### src/rtl/pro_pkg.sv
// Shared widths, neutral pixel and FSM state type for the FCL sequencer.
package pro_pkg;

  localparam int unsigned PRO_WIDTH    = 8;
  localparam int unsigned PRO_PARALLEL = 4;
  localparam int unsigned ACC_WIDTH    = 16;
  localparam int unsigned PRO_CH_CNT   = 16;

  // Pixel value that contributes nothing to a PE accumulator for any weight.
  localparam logic [PRO_WIDTH-1:0] PRO_NEUTRAL_PIX = '0;

  typedef enum logic [2:0] {
    StIdle,
    StAcc,
    StDrain,
    StCapt,
    StOut
  } pro_state_e;

endpackage

### src/rtl/pro_fcl_capt.sv
// Result capture: registers PE results, binarizes them by sign and runs the
// output valid/ready handshake.
module pro_fcl_capt #(
  parameter int unsigned PRO_WIDTH    = pro_pkg::PRO_WIDTH,
  parameter int unsigned PRO_PARALLEL = pro_pkg::PRO_PARALLEL
) (
  input  logic                              clk,
  input  logic                              rst_n,
  input  logic                              i_capt,
  input  logic [PRO_PARALLEL*PRO_WIDTH-1:0] i_fcl_output,
  input  logic                              i_out_ready,
  output logic                              o_out_valid,
  output logic [PRO_PARALLEL*PRO_WIDTH-1:0] o_out_sum,
  output logic [PRO_PARALLEL-1:0]           o_out_bits,
  output logic                              o_done
);
  import pro_pkg::*;

  logic                              r_valid;
  logic                              r_done;
  logic [PRO_PARALLEL*PRO_WIDTH-1:0] r_sum;
  logic [PRO_PARALLEL-1:0]           r_bits;
  logic [PRO_PARALLEL-1:0]           w_bits;

  // Sign binarization: non-negative results map to 1.
  always_comb begin
    w_bits = '0;
    for (int i = 0; i < PRO_PARALLEL; i++) begin
      w_bits[i] = ~i_fcl_output[i*PRO_WIDTH + PRO_WIDTH - 1];
    end
  end

  // Capture on the CAPT cycle, hold until accepted, pulse done after acceptance.
  always_ff @(posedge clk or negedge rst_n) begin
    if (!rst_n) begin
      r_valid <= 1'b0;
      r_done  <= 1'b0;
      r_sum   <= '0;
      r_bits  <= '0;
    end else begin
      r_done <= 1'b0;
      if (i_capt) begin
        r_sum   <= i_fcl_output;
        r_bits  <= w_bits;
        r_valid <= 1'b1;
      end else if (r_valid && i_out_ready) begin
        r_valid <= 1'b0;
        r_done  <= 1'b1;
      end
    end
  end

  assign o_out_valid = r_valid;
  assign o_out_sum   = r_sum;
  assign o_out_bits  = r_bits;
  assign o_done      = r_done;

endmodule

### src/rtl/pro_fcl_seq.sv
// FCL sequencer: streams one neuron group of pixel/weight beats into the PE
// array, drains the pipeline, then hands the captured results out.
module pro_fcl_seq #(
  parameter int unsigned PRO_WIDTH    = pro_pkg::PRO_WIDTH,
  parameter int unsigned PRO_PARALLEL = pro_pkg::PRO_PARALLEL,
  parameter int unsigned ACC_WIDTH    = pro_pkg::ACC_WIDTH
) (
  input  logic                              clk,
  input  logic                              rst_n,
  input  logic                              i_start,
  input  logic [15:0]                       i_n_pix,
  input  logic [$clog2(ACC_WIDTH)-1:0]      i_shift_cfg,
  input  logic                              i_in_valid,
  output logic                              o_in_ready,
  input  logic [PRO_WIDTH-1:0]              i_in_pix,
  input  logic [PRO_PARALLEL-1:0]           i_in_w,
  output logic [PRO_WIDTH-1:0]              o_fcl_input,
  output logic [PRO_PARALLEL-1:0]           o_fcl_w,
  output logic [$clog2(ACC_WIDTH)-1:0]      o_fcl_shift,
  output logic                              o_fcl_rst,
  input  logic [PRO_PARALLEL*PRO_WIDTH-1:0] i_fcl_output,
  output logic                              o_out_valid,
  input  logic                              i_out_ready,
  output logic [PRO_PARALLEL*PRO_WIDTH-1:0] o_out_sum,
  output logic [PRO_PARALLEL-1:0]           o_out_bits,
  output logic                              o_busy,
  output logic                              o_done
);
  import pro_pkg::*;

  localparam int unsigned SHIFT_W = $clog2(ACC_WIDTH);
  localparam logic [PRO_WIDTH-1:0] NEUTRAL_PIX = PRO_WIDTH'(PRO_NEUTRAL_PIX);

  pro_state_e             r_state;
  logic                   r_in_ready;
  logic [15:0]            r_cnt;
  logic [15:0]            r_n_pix;
  logic [SHIFT_W-1:0]     r_shift;
  logic [PRO_WIDTH-1:0]   r_fcl_input;
  logic [PRO_PARALLEL-1:0] r_fcl_w;
  logic                   r_fcl_rst;
  logic                   w_beat;
  logic                   w_capt;
  logic                   w_out_valid;

  assign w_beat = i_in_valid & r_in_ready;
  assign w_capt = (r_state == StCapt);

  // Sequencer FSM; PE drive signals default to a zero-contribution bubble and
  // are computed for the state being entered.
  always_ff @(posedge clk or negedge rst_n) begin
    if (!rst_n) begin
      r_state     <= StIdle;
      r_in_ready  <= 1'b0;
      r_cnt       <= '0;
      r_n_pix     <= '0;
      r_shift     <= '0;
      r_fcl_input <= NEUTRAL_PIX;
      r_fcl_w     <= '0;
      r_fcl_rst   <= 1'b0;
    end else begin
      r_fcl_input <= NEUTRAL_PIX;
      r_fcl_w     <= '1;
      r_fcl_rst   <= 1'b1;
      case (r_state)
        StIdle: begin
          if (i_start && (i_n_pix != 16'd0)) begin
            r_state    <= StAcc;
            r_n_pix    <= i_n_pix;
            r_shift    <= i_shift_cfg;
            r_cnt      <= '0;
            r_in_ready <= 1'b1;
          end else begin
            // Keep PE accumulators loading neutral data, i.e. cleared.
            r_fcl_w   <= '0;
            r_fcl_rst <= 1'b0;
          end
        end
        StAcc: begin
          if (w_beat) begin
            r_fcl_input <= i_in_pix;
            r_fcl_w     <= i_in_w;
            r_fcl_rst   <= (r_cnt != 16'd0);
            r_cnt       <= r_cnt + 16'd1;
            if (r_cnt == r_n_pix - 16'd1) begin
              r_state    <= StDrain;
              r_in_ready <= 1'b0;
            end
          end
        end
        StDrain: r_state <= StCapt;
        StCapt:  r_state <= StOut;
        StOut: begin
          if (w_out_valid && i_out_ready) begin
            r_state   <= StIdle;
            r_fcl_w   <= '0;
            r_fcl_rst <= 1'b0;
          end
        end
        default: r_state <= StIdle;
      endcase
    end
  end

  pro_fcl_capt #(
    .PRO_WIDTH    (PRO_WIDTH),
    .PRO_PARALLEL (PRO_PARALLEL)
  ) u_capt (
    .clk          (clk),
    .rst_n        (rst_n),
    .i_capt       (w_capt),
    .i_fcl_output (i_fcl_output),
    .i_out_ready  (i_out_ready),
    .o_out_valid  (w_out_valid),
    .o_out_sum    (o_out_sum),
    .o_out_bits   (o_out_bits),
    .o_done       (o_done)
  );

  assign o_in_ready  = r_in_ready;
  assign o_fcl_input = r_fcl_input;
  assign o_fcl_w     = r_fcl_w;
  assign o_fcl_shift = r_shift;
  assign o_fcl_rst   = r_fcl_rst;
  assign o_out_valid = w_out_valid;
  assign o_busy      = (r_state != StIdle);

endmodule

### config.mk
export PLATFORM = asap7
export DESIGN_NAME = pro_fcl_seq
export DESIGN_NICKNAME = d
export VERILOG_FILES = /design/src/rtl/pro_pkg.sv /design/src/rtl/pro_fcl_capt.sv /design/src/rtl/pro_fcl_seq.sv
export SDC_FILE = /design/constraint.sdc
export NUM_CORES = 1
export LEC_CHECK = 0
export BUFFER_PORTS_ARGS = -buffer_cell BUFx2_ASAP7_75t_R
export CAP_MARGIN = 20
export CELL_PAD_IN_SITES_DETAIL_PLACEMENT = 1
export CELL_PAD_IN_SITES_GLOBAL_PLACEMENT = 2
export CORE_UTILIZATION = 33
export CORNER = TC
export CTS_BUF_LIST = BUFx8_ASAP7_75t_R
export DETAILED_ROUTE_END_ITERATION = 12
export HOLD_SLACK_MARGIN = 3.0
export PLACE_DENSITY_LB_ADDON = 0.1
export SLEW_MARGIN = 20
export SYNTH_ARGS = -nofsm -noshare
export SYNTH_HDL_FRONTEND = slang
export SYNTH_HIERARCHICAL = 1
export SYNTH_MINIMUM_KEEP_SIZE = 0
export SYNTH_SLANG_ARGS = --single-unit
### constraint.sdc
# times in ps, capacitances in fF
create_clock -name clk -period 280 [get_ports clk]
set_input_delay 28 -clock clk [delete_from_list [all_inputs] [get_ports clk]]
set_output_delay 28 -clock clk [all_outputs]
set_load 5 [all_outputs]
==> flow_summary.yaml, run 1 <==
clock_network:
  numCtsBuffers: 9
  clk_pin_slew_ps: 20
  clock_latency_ps: 56
  ctsLongestPathBuffers: 2
  h-tree-depth: 3
  cts_root_buffer: "BUFx8"
  cts_tree: "done"
  clock_sink_count: 91
worst_setup_path:
  crit_fanout: 5
  critPathSlowestCell: "DFFASRHQNx1"
  crit_path_end_kind: "register"
  critPathKind: "reg -> reg"
  worstPathArrival_ps: 352
  cp_cell_sequence: "BUFx3 -> AND5x2 -> XNOR2x2 -> OR3x1 -> AO211x2 -> OR5x1 -> OAI21x1"
  slowest_delay_ps: 65
  required_ps: 316
  crit_path_start_kind: "register"
logic_synthesis:
  syn_inst: 468
  synthFlopType: "DFFASRHQNx1"
  synth_area_um2: 68.9
  synth_seq_cells: 91
  async_flop_share_pct: 100
  ys_seq_area_share_pct: 50.0
  yosysUniqueCellTypes: 33
  syn_avg_cell_area_um2: 0.147
  yosys_warnings: 33
grt:
  grt_pass1_wl_um: 2630
  grt_pass1_vias: 5412
  grt_use_total_pct: 7.66
  grt_start_max_net_pins: 50
  grt_overflow: 0
detailed_routing:
  post-route-drc-count: 0
  wl_m2_um: 680
  routed_wl_um: 1660
  drtAntennaViolNets: 0
  route.detailed.wl_per_inst_um: 1.83
  highest_layer: "M5"
  avgViaCountPerCell: 5.91
  vias: 5362
  drtPass1Iterations: 4
  route.m3.wl_um: 798
  drt_iter0_drc: 106
  wl_m4_um: 108
cells_and_area:
  fillers: 1431
  syn_to_final_growth_pct: 40.8
  final_cells: 907
  antennaDiodeCount: 0
  final_util_pct: 47.0
  layout.nets: 865
  drive_above_1_share_pct: 46.1
placement:
  place_ws_ps: -41.2
  port_buffers: 125
  post-dp-hpwl_um: 1290
  dp.cells: 839
  gp_congestion: 0.555
sta:
  slew_viol_final: 0
  slew-limit-headroom_pct: 67.3
  fin_skew_ps: 3.73
  tightest_slew_ps: 105
  rsz0062_at_grt: "yes"
  fin_crit_ps: 315
  min_period_over_period_pct: 113
  layout_setup_ws_ps: -35.4
  fmax_mhz: 3170
  setup_violations: 13
  hold_violations: 0
power:
  p_leak_nw: 76.3
  cellPowerDensity_nw_per_um2: 12000
  total_power_w: 0.00117
  irDropWorstVdd_mv: 2.89
floorplanning:
  coreArea_um2: 206
  die_w_um: 16.5
  num_io_pins: 126
  die_h_um: 16.5
  fp-row-count: 53
  fp.dieArea_um2: 271
  start_util_pct: 33.4
job:
  drv_cap: 0
status:
  violations: "setup timing"
  status: "complete, but fails checks"
hold_path:
  min_path_type: "in -> reg"
-- placed cells by master, fill, tap and decap left out, drive strengths merged --
master,netlist,layout
AND2,45,45
NAND3,1,1
AND5,6,6
OR2,7,7
DFFASRHQN,91,91
NOR2,16,16
OR5,4,4
NAND2,12,12
NOR3,2,2
AND3,23,23
OA21,10,10
XNOR2,13,13
OR4,13,13
BUF,26,265
INV,71,76
AOI211,2,2
OR3,14,14
AO21,58,58
OAI21,19,19
XOR2,6,6
AOI21,8,8
OA211,7,7
AO211,2,2
TIEHI,2,91
AND4,10,10
-- routing by layer --
metal,up-vias,track usage [%]
M1,2103,-
M2,2962,17.2
M3,224,15.4
M4,73,2.06
M5,0,2.88
M6,0,0
M7,-,0
-- logic make-up (layout without fill, tap and decap cells) --
kind of cell / count (synthesis) / after routing / synth area share, %
compound gates: 106 / 106 / 15.8
simple gates: 153 / 153 / 21.3
flops: 91 / 91 / 50.0
other cells: 2 / 91 / 0.127
buf+inv: 97 / 341 / 8.31
xor+xnor: 19 / 19 / 4.46
-- sequential cells by signal, summed over array words and instances (netlist names) --
| register | flops |
|---|---|
| u_capt/o_out_valid | 1 |
| u_capt/o_out_sum | 32 |
| u_capt/o_out_bits | 4 |
| o_fcl_input | 8 |
| r_n_pix | 16 |
| o_fcl_rst | 1 |
| r_state | 3 |
| r_cnt | 16 |
| o_fcl_w | 4 |
| o_in_ready | 1 |
| u_capt/o_done | 1 |
| o_fcl_shift | 4 |
-- critical path: cells and delay by family (launching register included) --
family / cells / cell delay (ps)
buffers and inverters: 1 / 26
xor gates and xnor gates: 1 / 38
AOI/OAI and AO/OA: 2 / 40
and+or+nand+nor: 3 / 128
DFF: 1 / 65
-- cell usage after synthesis, types with 6 or more instances --
cell	n	share of area (%)
XOR2x2	6	1.4
OA21x2	10	1.5
NOR2x1	16	2.0
OR2x2	7	0.89
NAND2x1	10	1.3
BUFx6f	6	1.3
AND2x2	45	5.7
AND4x1	9	1.3
AND3x1	23	2.9
INVx1	69	4.4
AO21x1	58	7.4
BUFx2	14	1.5
OAI21x1	19	3.2
XNOR2x2	11	2.6
OR3x1	14	1.8
OR4x1	13	1.9
AOI21x1	8	1.4
OA211x2	7	1.2
DFFASRHQNx1	91	50
-- timing repair --
item	CTS	global route
setup endpoints to repair	14	18
hold endpoints to repair	63	6
resized for setup	5	4
setup buffers	8	2
pin swaps	22	12
hold buffers	36	6
-- final cells by class --
type	count	area (um2)	area share (%)
clock buffer	11	1.92	1.98
clock inverter	5	0.437	0.451
inverter	71	3.15	3.25
multi-input combinational	278	29.2	30.1
sequential	91	34.5	35.5
tap	106	3.09	3.19
tie	91	3.98	4.10
timing repair buffer	254	20.8	21.4
-- power breakdown --
part / switching [W] / total (W) / internal (W)
Clock: 0.000140 / 0.000282 / 0.000142
Combinational: 0.000219 / 0.000479 / 0.000260
Sequential: 0.0000362 / 0.000409 / 0.000372
Total: 0.000395 / 0.00117 / 0.000774
-- final timing paths --
kind	from	endpoint	slack, ps	depth (start not counted)
max	r_n_pix[0]	r_state[1]	-35	7
min	i_fcl_output[18]	u_capt/o_out_sum[18]	6	3
max reg2reg	r_n_pix[0]	r_state[1]	-35	7
min reg2reg	u_capt/o_out_sum[31]	u_capt/o_out_sum[31]	56	1
max in group asynchronous	rst_n	o_fcl_rst	218	4
min in group asynchronous	rst_n	u_capt/o_out_sum[16]	14	4
-- metrics by stage --
step | TNS, ps | hold slack (ps) | area, um2
floorplan | -89.4 | 6.84 | 73.4
global placement | -122 | 23.8 | 90.2
detailed placement | -161 | 24.0 | 90.2
CTS | -150 | 3.02 | 96.2
global route | -239 | 3.04 | 97.0
finish | -135 | 6.31 | 97.0
No activity file was read; power rests on OpenSTA's default activity.
==> inputs of run 2 (changes only) <==
--- a/config.mk
+++ b/config.mk
@@ -12,6 +12,7 @@
 export CORE_UTILIZATION = 33
 export CORNER = TC
 export CTS_BUF_LIST = BUFx8_ASAP7_75t_R
+export CTS_CLUSTER_SIZE = 40
 export DETAILED_ROUTE_END_ITERATION = 12
 export HOLD_SLACK_MARGIN = 3.0
 export PLACE_DENSITY_LB_ADDON = 0.1
==> constraint.sdc (replaced) <==
# times in ps, capacitances in fF
create_clock -name clk -period 275 [get_ports clk]
set_input_delay 27.5 -clock clk [delete_from_list [all_inputs] [get_ports clk]]
set_output_delay 27.5 -clock clk [all_outputs]
set_load 1 [all_outputs]
==> flow_summary.yaml, run 2 (same netlist as run 1, synthesis figures left out) <==
cells_and_area:
  final_common_cell: "BUFx2"
  final_cells: 929
  drive_above_1_share_pct: 47.8
  final_util_pct: 47.8
  final_cell_mix: "BUFx2, DFFASRHQNx1, TIEHIx1"
  antennaDiodeCount: 0
  syn_to_final_growth_pct: 43.2
  layout.nets: 887
  largest_register_ffs: 32
sta:
  fin_crit_ps: 318
  hold_slack_ps: 5.71
  fmax_mhz: 3150
  min_period_over_period_pct: 116
  slew-limit-headroom_pct: 65.8
  fin_skew_ps: 3.65
  hold_violations: 0
  layout_setup_ws_ps: -42.7
  slew_viol_final: 0
  rsz0062_at_grt: "yes"
  tightest_slew_ps: 110
  setup_violations: 15
grt:
  grt_start_max_net_pins: 36
  grt_overflow: 0
  grt_use_total_pct: 7.93
  grt_pass1_wl_um: 2730
  grt_pass1_vias: 5506
worst_setup_path:
  slowest_delay_ps: 65
  cpLargestDelayFamily: "simple AND/OR/NAND/NOR gates"
  crit_fanout: 5
  cp_cell_sequence: "BUFx3 -> AND5x2 -> XNOR2x2 -> OR3x1 -> AO211x2 -> OR5x1 -> OAI21x1"
  r2r_setup_slack_ps: -43
  required_ps: 312
  critPathSlowestCell: "DFFASRHQNx1"
  worst-path-buf-inv: 1
  ff2ff_path_depth: 7
  critPathKind: "reg -> reg"
  cp.depth: 7
  crit_path_start_kind: "register"
  worstPathArrival_ps: 354
  crit_path_end_kind: "register"
detailed_routing:
  vias: 5549
  routed_wl_um: 1760
  drt_iter0_drc: 103
  post-route-drc-count: 0
  route.detailed.wl_per_inst_um: 1.89
  drtPass1Iterations: 3
  drtAntennaViolNets: 0
  avgViaCountPerCell: 5.97
clock_network:
  clock_latency_ps: 56
  h-tree-depth: 3
  clock_sink_count: 91
  ctsLongestPathBuffers: 2
  cts_tree: "done"
  numCtsBuffers: 9
  cts_root_buffer: "BUFx8"
  clk_pin_slew_ps: 21
floorplanning:
  fp.dieArea_um2: 271
  start_util_pct: 33.4
  coreArea_um2: 206
  die_w_um: 16.5
  die_h_um: 16.5
  fp-row-count: 53
  num_io_pins: 126
placement:
  port_buffers: 125
  place_ws_ps: -47.4
  post-dp-hpwl_um: 1300
  dp.cells: 840
  gp_congestion: 0.558
hold_path:
  min_path_type: "in -> reg"
  hold_depth: 3
power:
  p_leak_nw: 77.8
  cellPowerDensity_nw_per_um2: 11900
  irDropWorstVdd_mv: 3.36
status:
  status: "complete, but fails checks"
  violations: "setup timing"
job:
  drv_cap: 0
==> run 2: final timing paths <==
path,startpoint,to
max,r_n_pix[0],r_state[1]
min,i_fcl_output[21],u_capt/o_out_sum[21]
max reg2reg,r_n_pix[0],r_state[1]
min reg2reg,u_capt/o_out_valid,u_capt/o_out_valid
max in group asynchronous,rst_n,r_n_pix[2]
min in group asynchronous,rst_n,r_n_pix[1]
==> run 2: report_power, final <==
group / switching (W) / internal, W
Clock: 0.000151 / 0.000137
Combinational: 0.000200 / 0.000270
Sequential: 0.0000376 / 0.000379
Total: 0.000389 / 0.000786
==> run 2: layout make-up <==
type / count / area (um2)
clock buffer: 10 / 1.75
clock inverter: 6 / 0.802
fill: 1483 / 108
inverter: 71 / 3.15
multi-input combinational: 278 / 29.2
sequential: 91 / 34.5
tap: 106 / 3.09
tie: 91 / 3.98
timing repair buffer: 276 / 22.2
==> run 2: timing repair <==
action	in CTS	in global routing
hold buffers	38	17
setup endpoints to repair	18	20
gates resized for setup	5	7
pin swaps	22	6
gates cloned	1	2
hold endpoints to repair	57	17
setup buffers	11	4
==> run 2: stage by stage <==
stage	TNS [ps]	area [um2]	total power, W
final	-202	98.7	0.00117
after global routing	-336	98.7	0.00122
after CTS	-183	96.6	0.00118
after detailed placement	-199	90.1	0.000867
after global placement	-160	90.1	0.000861
after floorplan	-118	73.4	0.000716
==> run 2: worst reg2reg max path, delay by kind of cell (launching register included) <==
kind,cells,stage delay [ps]
AO/OA/AOI/OAI,2,41
buffers and inverters,1,26
XOR/XNOR,1,39
AND/OR/NAND/NOR,3,129
flip-flops,1,65
==> run 2: routing by layer <==
layer | global-route usage [%] | wire (um)
M7 | 0 | 0
M6 | 0 | 0
M5 | 2.43 | 69
M4 | 2.22 | 117
M3 | 16.0 | 848
M2 | 18.2 | 721
==> inputs of run 3 (changes only) <==
--- a/config.mk
+++ b/config.mk
@@ -19,6 +19,4 @@
 export SLEW_MARGIN = 20
 export SYNTH_ARGS = -nofsm -noshare
 export SYNTH_HDL_FRONTEND = slang
-export SYNTH_HIERARCHICAL = 1
-export SYNTH_MINIMUM_KEEP_SIZE = 0
 export SYNTH_SLANG_ARGS = --single-unit
==> flow_summary.yaml, run 3 <==
logic_synthesis:
  synth_comb_area_leader: "simple AND/OR/NAND/NOR gates"
  synth-simple-area-share_pct: 20.8
  synthAdderAreaFrac_pct: 0
  async_flop_share_pct: 100
  yosys_warnings: 1
  ys_top_cells_by_area: "DFFASRHQNx1, AO21x1, XNOR2x2"
  yosysUniqueCellTypes: 32
  syn_inst: 468
  synthFlopType: "DFFASRHQNx1"
  synth_top_cell_by_area: "DFFASRHQNx1"
  ys_seq_area_share_pct: 50.4
  synth_compound_area_share_pct: 14.6
  syn_avg_cell_area_um2: 0.146
  synth_top_area_share_pct: 50.4
  synth_xor_area_share_pct: 6.58
  synth_most_common_cell: "DFFASRHQNx1"
  synth_area_um2: 68.5
  synth_seq_cells: 91
  synth_commonest_cells: "DFFASRHQNx1, INVx1, AO21x1"
sta:
  setup_violations: 10
  layout_setup_ws_ps: -43.9
  min_period_over_period_pct: 116
  fin_setup_tns_ps: -297
  hold_violations: 0
  tightest_slew_ps: 134
  fin_crit_ps: 319
  fmax_mhz: 3140
  slew_viol_final: 0
  rsz0062_at_grt: "yes"
  fin_skew_ps: 3.67
  slew-limit-headroom_pct: 58.0
floorplanning:
  start_util_pct: 33.3
  num_io_pins: 126
  die_h_um: 16.4
  coreArea_um2: 206
  fp-row-count: 53
  fp.dieArea_um2: 269
  die_w_um: 16.4
detailed_routing:
  wl_m4_um: 107
  drtAntennaViolNets: 0
  drt_iter0_drc: 121
  wl_m2_um: 648
  route.m3.wl_um: 838
  vias: 5397
  route.detailed.wl_per_inst_um: 1.83
  drtPass1Iterations: 4
  avgViaCountPerCell: 5.94
  post-route-drc-count: 0
  routed_wl_um: 1660
job:
  drv_cap: 0
clock_network:
  clk_pin_slew_ps: 19
  cts_tree: "done"
  clock_latency_ps: 56
  ctsLongestPathBuffers: 2
  cts_root_buffer: "BUFx8"
  h-tree-depth: 3
  numCtsBuffers: 9
  clock_sink_count: 91
worst_setup_path:
  crit_top_cell: "OR4x1"
  slowest_delay_ps: 61
  worstPathArrival_ps: 355
  critPathKind: "reg -> reg"
  required_ps: 311
  critPathSlowestCell: "DFFASRHQNx1"
  cp_cell_sequence: "OR5x1 -> OR4x1 -> OR4x1 -> NOR3x1 -> AND3x1 -> XNOR2x2 -> NOR2x1"
  crit_path_start_kind: "register"
  crit_path_end_kind: "register"
  crit_fanout: 3
cells_and_area:
  largest_register_ffs: 32
  stdcell_area_um2: 96.8
  final_cell_mix: "BUFx2, DFFASRHQNx1, TIEHIx1"
  syn_to_final_growth_pct: 41.3
  antennaDiodeCount: 0
  final_common_cell: "BUFx2"
  layout.nets: 866
  drive_above_1_share_pct: 44.9
placement:
  gp_congestion: 0.541
  placed_cell_area_um2: 89.9
  port_buffers: 125
  post-dp-hpwl_um: 1240
power:
  irDropWorstVdd_mv: 3.84
  cellPowerDensity_nw_per_um2: 14900
  p_leak_nw: 79.1
status:
  status: "complete, but fails checks"
  violations: "setup timing"
grt:
  grt_start_max_net_pins: 35
  grt_pass1_vias: 5571
  grt_overflow: 0
  grt_pass1_wl_um: 2680
  grt_use_total_pct: 7.80
hold_path:
  min_path_type: "in -> async"
## run 3: cell count changes in the layout (fill, tap and decap cells not counted), moves of 7 or more
cell     change
OAI21x1      -9
AND2x2       -7
BUFx2       -15
NOR2x1      +17
XNOR2x2     +11
## run 3: metal layers
layer  GRT usage (%)  part of all wire, %  vias up
M3              16.4                   50      218
M2              16.9                   39     3013
M7                 0                    0        -
M1                 -                    -     2092
M4              2.05                  6.4       74
M6                 0                    0        0
M5              2.65                  4.1        0
## run 3: path summary, 6_finish.rpt
kind,from,endpoint,slack [ps],cells after the start
max in group asynchronous,rst_n,o_fcl_input[4],208,3
min in group clk,i_fcl_output[8],u_capt.o_out_sum[8],7,3
hold / removal,rst_n,r_n_pix[12],7,3
hold reg to reg,u_capt.o_out_valid,u_capt.o_out_valid,56,1
setup / recovery,r_cnt[2],r_cnt[14],-44,7
setup reg to reg,r_cnt[2],r_cnt[14],-44,7
## run 3: worst max-delay path: cells and delay by family (launching register included)
kind,cells,cell delay (ps)
xor+xnor,1,37
simple gates,6,201
flops,1,61
## run 3: what timing repair did
action / CTS / global route
gates cloned: 1 / 0
setup endpoints to repair: 11 / 27
endpoints found under the hold margin: 58 / 0
pin swaps: 13 / 8
hold buffers: 41 / 0
resized for setup: 4 / 4
setup buffers: 12 / 1
## run 3: kinds of logic (layout without fill, tap and decap cells)
logic type / count (synthesis) / count (layout)
AND/OR/NAND/NOR: 150 / 150
buffers and inverters: 100 / 344
AO/OA/AOI/OAI: 98 / 98
flip-flops: 91 / 91
XOR/XNOR: 28 / 28
other: 1 / 91
## run 3: power breakdown
| group | switching [W] | internal (W) | total [W] |
|---|---|---|---|
| logic | 0.000332 | 0.000391 | 0.000723 |
| clock network | 0.000144 | 0.000145 | 0.000289 |
| registers | 0.0000449 | 0.000388 | 0.000433 |
## run 3: layout make-up
cell class,count,area (um2)
clock buffer,11,1.92
sequential,91,34.5
multi-input combinational,276,29.2
clock inverter,5,0.437
timing repair buffer,254,20.5
tap,106,3.09
inverter,74,3.24
tie,91,3.98
fill,1437,109
## run 3: stage by stage
| step | cells | setup slack, ps | total power (W) | hold slack, ps | util [%] |
|---|---|---|---|---|---|
| 6_report | 908 | -43.9 | 0.00145 | 6.78 | 47.1 |
| 5_1_grt | 908 | -52.8 | 0.00151 | 3.89 | 47.1 |
| 4_1_cts | 907 | -43.8 | 0.00145 | 5.13 | 47.0 |
| 3_5_place_dp | 837 | -53.9 | 0.00112 | 44.1 | 43.8 |
| 3_3_place_gp | 837 | -49.1 | 0.00112 | 42.6 | 43.8 |
| 2_1_floorplan | 558 | -81.2 | 0.000916 | 6.34 | - |
